**src/rtl/mips_pkg.sv**
```systemverilog
// Shared MIPS encodings: ALU control codes, ALUOp classes, R-type funct and
// I-type opcode values used by the main control, the ALU and the ID/EX stage.
package mips_pkg;

  localparam logic [3:0] ALU_AND = 4'b0000;
  localparam logic [3:0] ALU_OR  = 4'b0001;
  localparam logic [3:0] ALU_ADD = 4'b0010;
  localparam logic [3:0] ALU_SUB = 4'b0110;
  localparam logic [3:0] ALU_SLT = 4'b0111;
  localparam logic [3:0] ALU_NOP = 4'b1111;

  typedef enum logic [1:0] {
    ALUOP_ADD   = 2'b00,
    ALUOP_SUB   = 2'b01,
    ALUOP_RTYPE = 2'b10,
    ALUOP_IMM   = 2'b11
  } aluop_e;

  localparam logic [5:0] FUNCT_ADD = 6'b100000;
  localparam logic [5:0] FUNCT_SUB = 6'b100010;
  localparam logic [5:0] FUNCT_AND = 6'b100100;
  localparam logic [5:0] FUNCT_OR  = 6'b100101;
  localparam logic [5:0] FUNCT_SLT = 6'b101010;

  localparam logic [5:0] OP_LW   = 6'b100011;
  localparam logic [5:0] OP_ADDI = 6'b001000;
  localparam logic [5:0] OP_ANDI = 6'b001100;
  localparam logic [5:0] OP_ORI  = 6'b001101;
  localparam logic [5:0] OP_SLTI = 6'b001010;

  // Single-bit control carried from decode into EX; all-zero is a bubble.
  typedef struct packed {
    logic valid;
    logic regwrite;
    logic memread;
    logic memwrite;
    logic memtoreg;
    logic alusrc;
  } ex_ctrl_t;

  localparam ex_ctrl_t CTRL_BUBBLE = '0;

endpackage

```
**src/rtl/alu_control.sv**
```systemverilog
// Combinational ALUOp/funct/opcode to 4-bit ALUCon translation.
module alu_control
  import mips_pkg::*;
(
  input  logic [1:0] aluop_i,
  input  logic [5:0] funct_i,
  input  logic [5:0] opcode_i,
  output logic [3:0] alucon_o
);

  always_comb begin
    alucon_o = ALU_NOP;
    case (aluop_i)
      ALUOP_ADD: alucon_o = ALU_ADD;
      ALUOP_SUB: alucon_o = ALU_SUB;
      ALUOP_RTYPE: begin
        case (funct_i)
          FUNCT_ADD: alucon_o = ALU_ADD;
          FUNCT_SUB: alucon_o = ALU_SUB;
          FUNCT_AND: alucon_o = ALU_AND;
          FUNCT_OR:  alucon_o = ALU_OR;
          FUNCT_SLT: alucon_o = ALU_SLT;
          default:   alucon_o = ALU_NOP;
        endcase
      end
      ALUOP_IMM: begin
        case (opcode_i)
          OP_ANDI: alucon_o = ALU_AND;
          OP_ORI:  alucon_o = ALU_OR;
          OP_SLTI: alucon_o = ALU_SLT;
          default: alucon_o = ALU_NOP;
        endcase
      end
    endcase
  end

endmodule

```
**src/rtl/id_ex_stage.sv**
```systemverilog
// ID/EX pipeline register with ALU control decode, EX/MEM and MEM/WB operand
// forwarding, and load-use hazard detection that inserts a single bubble.
module id_ex_stage
  import mips_pkg::*;
#(
  parameter int WIDTH = 32
) (
  input  logic             clk,
  input  logic             reset,
  input  logic             id_valid,
  input  logic [4:0]       id_rs_addr,
  input  logic [4:0]       id_rt_addr,
  input  logic [4:0]       id_rd_addr,
  input  logic [WIDTH-1:0] id_rs_data,
  input  logic [WIDTH-1:0] id_rt_data,
  input  logic [WIDTH-1:0] id_imm,
  input  logic [1:0]       id_aluop,
  input  logic [5:0]       id_funct,
  input  logic [5:0]       id_opcode,
  input  logic             id_alusrc,
  input  logic             id_regdst,
  input  logic             id_regwrite,
  input  logic             id_memread,
  input  logic             id_memwrite,
  input  logic             id_memtoreg,
  input  logic             id_uses_rt,
  input  logic             stall_in,
  input  logic             flush_in,
  input  logic             exmem_regwrite,
  input  logic [4:0]       exmem_rd,
  input  logic [WIDTH-1:0] exmem_result,
  input  logic             memwb_regwrite,
  input  logic [4:0]       memwb_rd,
  input  logic [WIDTH-1:0] memwb_result,
  output logic [3:0]       ALUCon,
  output logic [WIDTH-1:0] a,
  output logic [WIDTH-1:0] b,
  output logic [WIDTH-1:0] ex_store_data,
  output logic [4:0]       ex_dest,
  output logic             ex_valid,
  output logic             ex_regwrite,
  output logic             ex_memread,
  output logic             ex_memwrite,
  output logic             ex_memtoreg,
  output logic             hazard_stall
);

  ex_ctrl_t         ctrl_q, ctrl_d;
  logic [3:0]       alucon_q, alucon_d;
  logic [4:0]       rs_addr_q, rs_addr_d;
  logic [4:0]       rt_addr_q, rt_addr_d;
  logic [4:0]       dest_q, dest_d;
  logic [WIDTH-1:0] rs_data_q, rs_data_d;
  logic [WIDTH-1:0] rt_data_q, rt_data_d;
  logic [WIDTH-1:0] imm_q, imm_d;
  logic [3:0]       id_alucon;
  logic [WIDTH-1:0] fwd_rs, fwd_rt;

  alu_control u_alu_control (
    .aluop_i  (id_aluop),
    .funct_i  (id_funct),
    .opcode_i (id_opcode),
    .alucon_o (id_alucon)
  );

  // A load in EX cannot supply its result until MEM/WB, so a dependent
  // instruction in ID must wait one cycle behind a bubble.
  assign hazard_stall = ctrl_q.valid && ctrl_q.memread && (rt_addr_q != 5'd0) &&
                        ((rt_addr_q == id_rs_addr) ||
                         (id_uses_rt && (rt_addr_q == id_rt_addr)));

  always_comb begin
    ctrl_d    = ctrl_q;
    alucon_d  = alucon_q;
    rs_addr_d = rs_addr_q;
    rt_addr_d = rt_addr_q;
    dest_d    = dest_q;
    rs_data_d = rs_data_q;
    rt_data_d = rt_data_q;
    imm_d     = imm_q;
    if (stall_in) begin
      ctrl_d = ctrl_q;
    end else if (flush_in || hazard_stall) begin
      ctrl_d    = CTRL_BUBBLE;
      alucon_d  = ALU_ADD;
      rs_addr_d = '0;
      rt_addr_d = '0;
      dest_d    = '0;
      rs_data_d = '0;
      rt_data_d = '0;
      imm_d     = '0;
    end else begin
      ctrl_d.valid    = id_valid;
      ctrl_d.regwrite = id_regwrite;
      ctrl_d.memread  = id_memread;
      ctrl_d.memwrite = id_memwrite;
      ctrl_d.memtoreg = id_memtoreg;
      ctrl_d.alusrc   = id_alusrc;
      alucon_d        = id_alucon;
      rs_addr_d       = id_rs_addr;
      rt_addr_d       = id_rt_addr;
      dest_d          = id_regdst ? id_rd_addr : id_rt_addr;
      rs_data_d       = id_rs_data;
      rt_data_d       = id_rt_data;
      imm_d           = id_imm;
    end
  end

  always_ff @(posedge clk) begin
    if (reset) begin
      ctrl_q    <= CTRL_BUBBLE;
      alucon_q  <= ALU_ADD;
      rs_addr_q <= '0;
      rt_addr_q <= '0;
      dest_q    <= '0;
      rs_data_q <= '0;
      rt_data_q <= '0;
      imm_q     <= '0;
    end else begin
      ctrl_q    <= ctrl_d;
      alucon_q  <= alucon_d;
      rs_addr_q <= rs_addr_d;
      rt_addr_q <= rt_addr_d;
      dest_q    <= dest_d;
      rs_data_q <= rs_data_d;
      rt_data_q <= rt_data_d;
      imm_q     <= imm_d;
    end
  end

  // The younger EX/MEM result wins over MEM/WB; $0 is never bypassed.
  always_comb begin
    fwd_rs = rs_data_q;
    if (exmem_regwrite && (exmem_rd != 5'd0) && (exmem_rd == rs_addr_q)) begin
      fwd_rs = exmem_result;
    end else if (memwb_regwrite && (memwb_rd != 5'd0) && (memwb_rd == rs_addr_q)) begin
      fwd_rs = memwb_result;
    end
  end

  always_comb begin
    fwd_rt = rt_data_q;
    if (exmem_regwrite && (exmem_rd != 5'd0) && (exmem_rd == rt_addr_q)) begin
      fwd_rt = exmem_result;
    end else if (memwb_regwrite && (memwb_rd != 5'd0) && (memwb_rd == rt_addr_q)) begin
      fwd_rt = memwb_result;
    end
  end

  assign a             = fwd_rs;
  assign b             = ctrl_q.alusrc ? imm_q : fwd_rt;
  assign ex_store_data = fwd_rt;
  assign ALUCon        = alucon_q;
  assign ex_dest       = dest_q;
  assign ex_valid      = ctrl_q.valid;
  assign ex_regwrite   = ctrl_q.regwrite;
  assign ex_memread    = ctrl_q.memread;
  assign ex_memwrite   = ctrl_q.memwrite;
  assign ex_memtoreg   = ctrl_q.memtoreg;

endmodule

```
**config.mk**
```make
export PLATFORM = asap7
export DESIGN_NAME = id_ex_stage
export DESIGN_NICKNAME = d
export VERILOG_FILES = /design/src/rtl/mips_pkg.sv /design/src/rtl/alu_control.sv /design/src/rtl/id_ex_stage.sv
export SDC_FILE = /design/constraint.sdc
export NUM_CORES = 1
export LEC_CHECK = 0
export BUFFER_PORTS_ARGS = -buffer_cell BUFx2_ASAP7_75t_R
export CAP_MARGIN = 0
export CORE_UTILIZATION = 56
export CORNER = TC
export CTS_BUF_LIST = BUFx2_ASAP7_75t_R
export CTS_CLUSTER_DIAMETER = 25
export CTS_CLUSTER_SIZE = 20
export DETAILED_ROUTE_END_ITERATION = 8
export PLACE_DENSITY = 0.86
export SYNTH_ARGS = -nofsm -noshare
export SYNTH_HDL_FRONTEND = slang
export SYNTH_HIERARCHICAL = 1
export SYNTH_MINIMUM_KEEP_SIZE = 0
export SYNTH_SLANG_ARGS = --single-unit
```
**constraint.sdc**
```tcl
# times in ps, capacitances in fF
create_clock -name clk -period 450 [get_ports clk]
set_input_delay 22.5 -clock clk [delete_from_list [all_inputs] [get_ports clk]]
set_output_delay 22.5 -clock clk [all_outputs]
set_load 1 [all_outputs]
```
# Word-level counts from Yosys, hierarchy flattened
# Cells that the tools add are included.
# totals
wordCells	63
output_inout_bits	111
mem_count	0
input_bits	213
rom_bits	0
ff_bits	121
ram_bits	0
latch_bits	0
# classes
n_eq_ne	17
reduce_logical	16
magnitude_cmp	0
shifts	0
bitwise_logic	0
div	0
mux	17
mul	0
add_sub_neg	0
# ops
op	n
$mux W32	8
$eq A5 B5 Y1	6
$eq A6 B6 Y1 const B	5
$mux W5	4
$pmux W4 S5	1
$eq A6 B4 Y1 const B	3
$pmux W4 S4	1
$reduce_bool A5 Y1	3
$pmux W4 S3	1
$logic_and A1 B1 Y1	10
$mux W6	1
$eq A2 B2 Y1 const B	2
$mux W4	1
$eq A2 B1 Y1 const B	1
$logic_not A2 Y1	1
$logic_or A1 B1 Y1	2

# Depth between registers and ports, before layout
# Gate-level depths: netlist of the first run.
# logic_depth
word_depth	6
depth_mapped	8

# By module
# The synthesis of the first run kept the hierarchy.
# modules_own_cells
mod	area_each_um2	cells_each	n_inst	seq_area_each_um2
id_ex_stage	104.466	869	1	35.284
alu_control	2.552	31	1	0.000

# Worst setup path before layout of the first run
# No wires, ideal clock.
# synth_timing
path_kind	flip-flop to output port
startpoint	register rt_addr_q[3]
endpoint	output b[10]
path_stages_with_launch	7
n_path_buf	1
path_slack_ps	150.5
t_arrival_ps	277.0
path_cell_list	DFFHQNx1 > XNOR2x1 > OR5x2 > OR2x6 > BUFx12f > OA211x2 > OAI22x1
# synth_via
elab_chain_cells	5
word_cells_on_any_way	7
cone_classes	2 x eq/ne; 3 x mux; 2 x reduce/logical
# synth_lines
item	line	rtl
start: declaration	id_ex_stage.sv:51	logic [4:0] rt_addr_q, rt_addr_d;
start signal: assignment	id_ex_stage.sv:123	rt_addr_q <= rt_addr_d;
$eq A5 B5 Y1	id_ex_stage.sv:145	end else if (memwb_regwrite && (memwb_rd != 5'd0) && (memwb_rd == rt_addr_q)) begin
$logic_and A1 B1 Y1	id_ex_stage.sv:145	
$mux W32	id_ex_stage.sv:145	
$mux W32 (*)	id_ex_stage.sv:143	if (exmem_regwrite && (exmem_rd != 5'd0) && (exmem_rd == rt_addr_q)) begin
$mux W32 (*)	id_ex_stage.sv:151	assign b = ctrl_q.alusrc ? imm_q : fwd_rt;
end: declaration	id_ex_stage.sv:37	output logic [WIDTH-1:0] b,
# Every way passes the cells marked *; elsewhere a longest branch is shown, timed or not.

# Worst setup path in the final report of the first run
# layout_timing
startpoint	register rt_addr_q[0]
endpoint	output b[1]
# Same word-level chain as after synthesis.

==> flow_summary.ini, run 1 <==
[placed_design]
dpl.hpwl_mm = 2.42
io_buffers = 323
place_area_um2 = 128
pre_cts_ws_ps = 74.0
placed_cells = 1252
place_congestion = 0.607

[finish]
syn2layout_area_growth_pct = 53.8
layout-drive-gt1-share_pct = 58.5
fin_area_um2 = 165
multi_input_area_um2 = 56.5
fillers = 612
nets = 1844
finish.utilization_pct = 88.5
antennaDiodeCount = 0
instances_no_fill = 1744
regArea_um2 = 35.4

[timing]
finalSetupViolations = 9
drv_slew = 0
finalCritPeriodShare_pct = 101
finalHoldViolCount = 0
fin_tns_setup_ps = -8.09
worst_pin_slew_ps = 248
whs_ps = 4.06
fmax_mhz = 2210
fin_ws_ps = -3.07
fin_skew_ps = 8.63
finalCriticalPeriod_ps = 453
max-slew-margin-rel_pct = 22.7

[cts]
ctsHtreeMaxLevel = 4
cts_tree = built
cts_made_buffers = 17
clk-insertion-delay-late_ps = 87
clk_pin_slew_worst_paths_ps = 41
clock_sinks = 121
cts_root_buf = BUFx2
max-clock-path-buffers = 2

[setup_path]
critical_path_class = flip-flop to primary output
cp-end-kind = primary output
r2r_slack_ps = 33
crit_end = b[1]
critPathLaunchType = flip-flop
reg2reg_from = rt_addr_q[2]$_SDFFE_PP0N_
crit_fanout = 51
rr_endpoint = imm_q[4]$_SDFFE_PP0N_
cp-startpoint = rt_addr_q[0]$_SDFFE_PP0N_
cp.arrival_ps = 431
rr_worst_depth = 9
critical_path_required_ps = 428

[power]
p_int_mw = 0.519
p_leak_nw = 158
p_sw_share_pct = 33.4
p_comb_share_pct = 31.2
power_frac_seq_pct = 43.7
power.density_mw_per_mm2 = 4740
power_mw = 0.780
p_clk_share_pct = 25.1
ir_drop_uv = 2260
switchingPower_mw = 0.261

[synth]
synth_top_cell_by_area = DFFHQNx1
synth_area_um2 = 107
ys.flop_type = DFFHQNx1
ys_warn_count = 33
synth_area_leaders = DFFHQNx1 (33%), AO32x1 (13%), INVx1 (7.8%)
syn_avg_cell_area_um2 = 0.119
ys_types = 34
async_flop_share_pct = 0
netlist_instances = 900
syn_nets = 1113
synth_top_area_share_pct = 33.0
ys_seq_elements = 121
yosysSeqAreaShare_pct = 33.0

[floorplanning]
io_pins = 324
design.core.area_um2 = 186
die_x_um = 15.8
start_util_pct = 57.6
dieHeight_um = 15.8
fp-row-count = 50
die_area_um2 = 250

[grt]
grt_pass1_wl_mm = 5.54
grt_usage_pct = 17.4
grt_pass1_vias = 10929
grt_max_degree = 99
grt_overflow = 0

[route]
wl_mm = 4.41
firstDrtPassIters = 4
vias = 13306
detail-route-antenna-nets = 0
wire_per_inst_um = 2.53
vias_per_cell = 7.63
drt_iter0_drc = 390
drc = 0

[job]
cap_viol_max_count = 0

[outcome]
failed_checks = negative setup slack
status = complete, but fails checks

[min_path]
hp-class = primary input to flip-flop
[state kept, by name (all words and copies together) (netlist names)]
name	flops
ex_memtoreg	1
ctrl_q	1
rt_data_q	32
ex_memwrite	1
ex_memread	1
ex_dest	5
ALUCon	4
ex_regwrite	1
rt_addr_q	5
rs_data_q	32
rs_addr_q	5
ex_valid	1
imm_q	32
[cell usage in the layout, fill, tap and decap left out, types with 5 or more instances in the layout]
| master | n |
|---|---|
| OA21x2 | 39 |
| DFFHQNx2 | 6 |
| INVx1 | 189 |
| AOI21x1 | 60 |
| DFFHQNx1 | 115 |
| NOR2x1 | 6 |
| AO21x1 | 68 |
| OR5x1 | 5 |
| AND2x2 | 13 |
| OAI22x1 | 27 |
| XOR2x2 | 19 |
| BUFx2 | 785 |
| AND3x1 | 7 |
| INVx2 | 6 |
| AO32x1 | 122 |
| XNOR2x1 | 5 |
| OA211x2 | 29 |
| OA31x2 | 5 |
| BUFx6f | 5 |
| BUFx3 | 22 |
| OR3x1 | 68 |
| XNOR2x2 | 8 |
[power groups by stage]
stage               registers [mW]  logic (mW)  clock network [mW]
floorplan                    0.352       0.106                   0
global placement             0.354       0.166                   0
detailed placement           0.354       0.167                   0
CTS                          0.340       0.203               0.189
global route                 0.341       0.249               0.202
finish                       0.341       0.243               0.196
[area by class of cell]
class	instances	area share [%]
Clock buffer	17	0.753
Clock inverter	15	0.771
Inverter	190	5.06
Multi-Input combinational cell	504	34.3
Sequential cell	121	21.5
Tap cell	100	1.77
Timing Repair Buffer	797	35.9
[cells by family (layout without fill, tap and decap cells)]
kind of cell | Yosys count | count (layout) | synth area share, %
AO/OA/AOI/OAI | 356 | 356 | 37.6
buffers and inverters | 275 | 1019 | 14.5
flip-flops | 121 | 121 | 33.0
AND/OR/NAND/NOR | 116 | 116 | 10.1
XOR/XNOR | 32 | 32 | 4.86
[critical path, cell delays in order (launching register included)]
cell,delay [ps]
DFFHQNx2,80
XNOR2x1,30
OR5x2,71
NOR2x2,25
BUFx12f,31
AO21x1,35
OAI22x1,13
BUFx2,29
[synthesized netlist by cell type, types with 7 or more instances]
library cell / n
INVx1: 190
AOI21x1: 60
OA21x2: 39
DFFHQNx1: 121
AO21x1: 68
AND3x1: 7
XNOR2x2: 8
AND2x2: 14
XOR2x2: 19
AO32x1: 122
BUFx2: 62
OAI22x1: 27
BUFx3: 16
OA211x2: 29
OR3x1: 68
[how the worst min path moves through the flow]
stage                        from                        end  slack, ps  cells past startpoint
floorplan               id_imm[0]      imm_q[0]$_SDFFE_PP0N_         29                      1
global placement        id_alusrc     ctrl_q[0]$_SDFFE_PP0N_         46                      2
detailed placement      id_alusrc     ctrl_q[0]$_SDFFE_PP0N_         44                      2
CTS                 id_rs_data[5]  rs_data_q[5]$_SDFFE_PP0N_        -47                      2
global route           id_imm[13]     imm_q[13]$_SDFFE_PP0N_         -2                      5
finish              id_rt_data[1]  rt_data_q[1]$_SDFFE_PP0N_          4                      5
[metal layers]
layer | part of all wire, % | up-vias | wire (um) | global-route usage [%]
M1 | - | 4670 | - | -
M2 | 26 | 6474 | 1130 | 36.6
M3 | 49 | 1796 | 2170 | 34.7
M4 | 18 | 356 | 778 | 6.69
M5 | 7.4 | 6 | 326 | 7.25
M6 | 0.023 | 4 | 1 | 0
M7 | 0.16 | - | 7 | 0
[repair_timing]
action	CTS	global route
setup endpoints to repair	47	48
pin swaps	0	2
gates cloned	0	0
hold buffers	261	185
hold endpoints to repair	120	108
setup buffers	5	9
resized for setup	8	7
Note: power is estimated with default switching activity, not from simulation.
==> run 2: changes to the inputs <==
- BUFFER_PORTS_ARGS: -buffer_cell BUFx2_ASAP7_75t_R -> not set
- CORE_UTILIZATION: 56 -> 70
- CTS_CLUSTER_DIAMETER: 25 -> not set
- DONT_BUFFER_PORTS: not set -> 1
==> run 2 against run 1 <==
The run ends with negative hold slack, negative setup slack unresolved; utilization up 3.6 points; sequential power about the same; fmax fell by 0.69%; routed wire length down 0.84%; critical path type unchanged; largest power group unchanged; highest routed layer unchanged.
==> flow_summary.ini, run 2 (synthesis gave the netlist of run 1 again) <==
[power]
p_int_mw = 0.479
switchingPower_mw = 0.242
p_comb_share_pct = 25.0
ir_drop_uv = 2350
power_frac_seq_pct = 47.4
p_sw_share_pct = 33.6
p_leak_nw = 129
p_clk_share_pct = 27.6
power.density_mw_per_mm2 = 5230

[setup_path]
path_buf_inv = 1
cp.arrival_ps = 434
path_cells = XNOR2x2 > OR4x1 > BUFx3 > OR3x1 > OA211x2 > AOI21x1
critical_path_class = flip-flop to primary output
rr_endpoint = rt_data_q[6]$_SDFFE_PP0N_
crit_fanout = 32
rr_worst_depth = 8
reg2reg_from = rt_addr_q[2]$_SDFFE_PP0N_
cp-end-kind = primary output
crit_slowest_cell = DFFHQNx1
r2r_slack_ps = 41
critical_path_required_ps = 428
slowest_delay_ps = 94
critPathLaunchType = flip-flop
cp_top_family = flip-flops

[route]
m4_length_um = 943
drc = 0
wire_per_inst_um = 3.17
vias = 12276
wl_m3_mm = 1.96
wl_mm = 4.37
firstDrtPassIters = 4
wl_m2_mm = 1.02
vias_per_cell = 8.91
drt_iter0_drc = 624
detail-route-antenna-nets = 0

[grt]
grt_pass1_wl_mm = 4.88
grt_usage_pct = 18.6
grt_max_degree = 123
grt_pass1_vias = 9115
grt_overflow = 0

[job]
cap_viol_max_count = 0

[floorplanning]
die_x_um = 14.4
dieHeight_um = 14.4
start_util_pct = 71.5
io_pins = 324
fp-row-count = 45
design.core.area_um2 = 150
die_area_um2 = 206

[cts]
clk-insertion-delay-late_ps = 87
max-clock-path-buffers = 2
ctsHtreeMaxLevel = 4
clk_pin_slew_worst_paths_ps = 41
cts_made_buffers = 17
cts_root_buf = BUFx2
cts_tree = built
clock_sinks = 121

[placed_design]
dpl.hpwl_mm = 2.19
place_congestion = 0.648
place_area_um2 = 104
io_buffers = 0

[finish]
antennaDiodeCount = 0
syn2layout_area_growth_pct = 28.8
final_common_cell = BUFx2
nets = 1488
top_regs = imm_q: 32 flops, rs_data_q: 32 flops, rt_data_q: 32 flops
layout-drive-gt1-share_pct = 46.6
fin_area_um2 = 138
final_cell_mix = BUFx2 (440), INVx1 (189), AO32x1 (122)

[outcome]
failed_checks = negative hold slack, negative setup slack
status = complete, but fails checks

[timing]
fin_tns_setup_ps = -60.0
drv_slew = 0
max-slew-margin-rel_pct = 27.1
fin_skew_ps = 8.61
fmax_mhz = 2190
finalSetupViolations = 28
worst_pin_slew_ps = 233
finalCriticalPeriod_ps = 456
fin_ws_ps = -6.21
finalCritPeriodShare_pct = 101
finalHoldViolCount = 58
whs_ps = -34.8

[min_path]
hp-class = primary input to flip-flop
hold_path_depth = 3
holdPathEnd = rt_data_q[7]$_SDFFE_PP0N_
holdCritStartpoint = id_rt_data[7]
[run 2: cell types whose count changed in the layout (fill, tap and decap cells not counted), moves of 2 or more]
| cell | previous run | this run |
|---|---|---|
| INVx4 | 3 | 1 |
| BUFx2 | 785 | 440 |
| DFFHQNx1 | 115 | 120 |
| DFFHQNx2 | 6 | 1 |
| BUFx6f | 5 | 3 |
| INVx3 | 2 | 4 |
| BUFx3 | 22 | 15 |
| INVx2 | 6 | 4 |
[run 2: metal layers]
metal	GRT usage (%)	part of all wire, %
M2	36.8	23
M3	35.4	45
M4	9.74	22
M5	9.48	9.9
M6	0	0.092
M7	0	0.18
[run 2: final cells by class]
class                   count  area (um2)
clock buffers              18        1.31
well taps                  90        2.62
inverters                 190        8.33
multi-input cells         504        56.4
fillers                   366        11.7
repair buffers            441        32.7
clock inverters            14        1.22
flip-flops and latches    121        35.3
[run 2: worst max-delay path by stage]
stage | startpoint | endpoint | slack, ps | depth (start not counted)
global placement | rt_addr_q[4]$_SDFFE_PP0N_ | b[2] | 111 | 6
CTS | rt_addr_q[4]$_SDFFE_PP0N_ | b[7] | 6 | 6
floorplan | rt_addr_q[3]$_SDFFE_PP0N_ | b[10] | 150 | 6
finish | rt_addr_q[2]$_SDFFE_PP0N_ | ex_store_data[10] | -6 | 6
global route | rt_addr_q[2]$_SDFFE_PP0N_ | b[10] | -7 | 6
detailed placement | rt_addr_q[4]$_SDFFE_PP0N_ | b[7] | 104 | 6
[run 2: worst register-to-register path, delay by kind of cell, from the launching register on]
family,cells,stage delay [ps]
AOI/OAI and AO/OA,3,121
buffers and inverters,3,107
DFF,1,92
xor gates and xnor gates,1,48
and+or+nand+nor,1,27
[run 2: through the flow]
stage          utilization (%)  cells  power, mW  setup slack (ps)
2_1_floorplan                -    900      0.459               150
3_3_place_gp              69.7    923      0.459               111
3_5_place_dp              69.7    923      0.462               104
4_1_cts                   80.7   1147      0.662              5.58
5_1_grt                   92.2   1378      0.728             -6.55
6_report                  92.2   1378      0.721             -6.21
[run 2: repair_timing]
| item | CTS | global route |
|---|---|---|
| hold endpoints to repair | 121 | 121 |
| setup buffers | 0 | 0 |
| hold buffers | 192 | 231 |
| setup endpoints to repair | 0 | 20 |
| resized for setup | 0 | 1 |
[run 2: power groups by stage]
stage	clock [mW]	combinational [mW]	sequential [mW]
finish	0.199	0.180	0.342
CTS	0.189	0.132	0.340
global route	0.202	0.183	0.342
global placement	0	0.105	0.354
detailed placement	0	0.107	0.354
floorplan	0	0.106	0.352
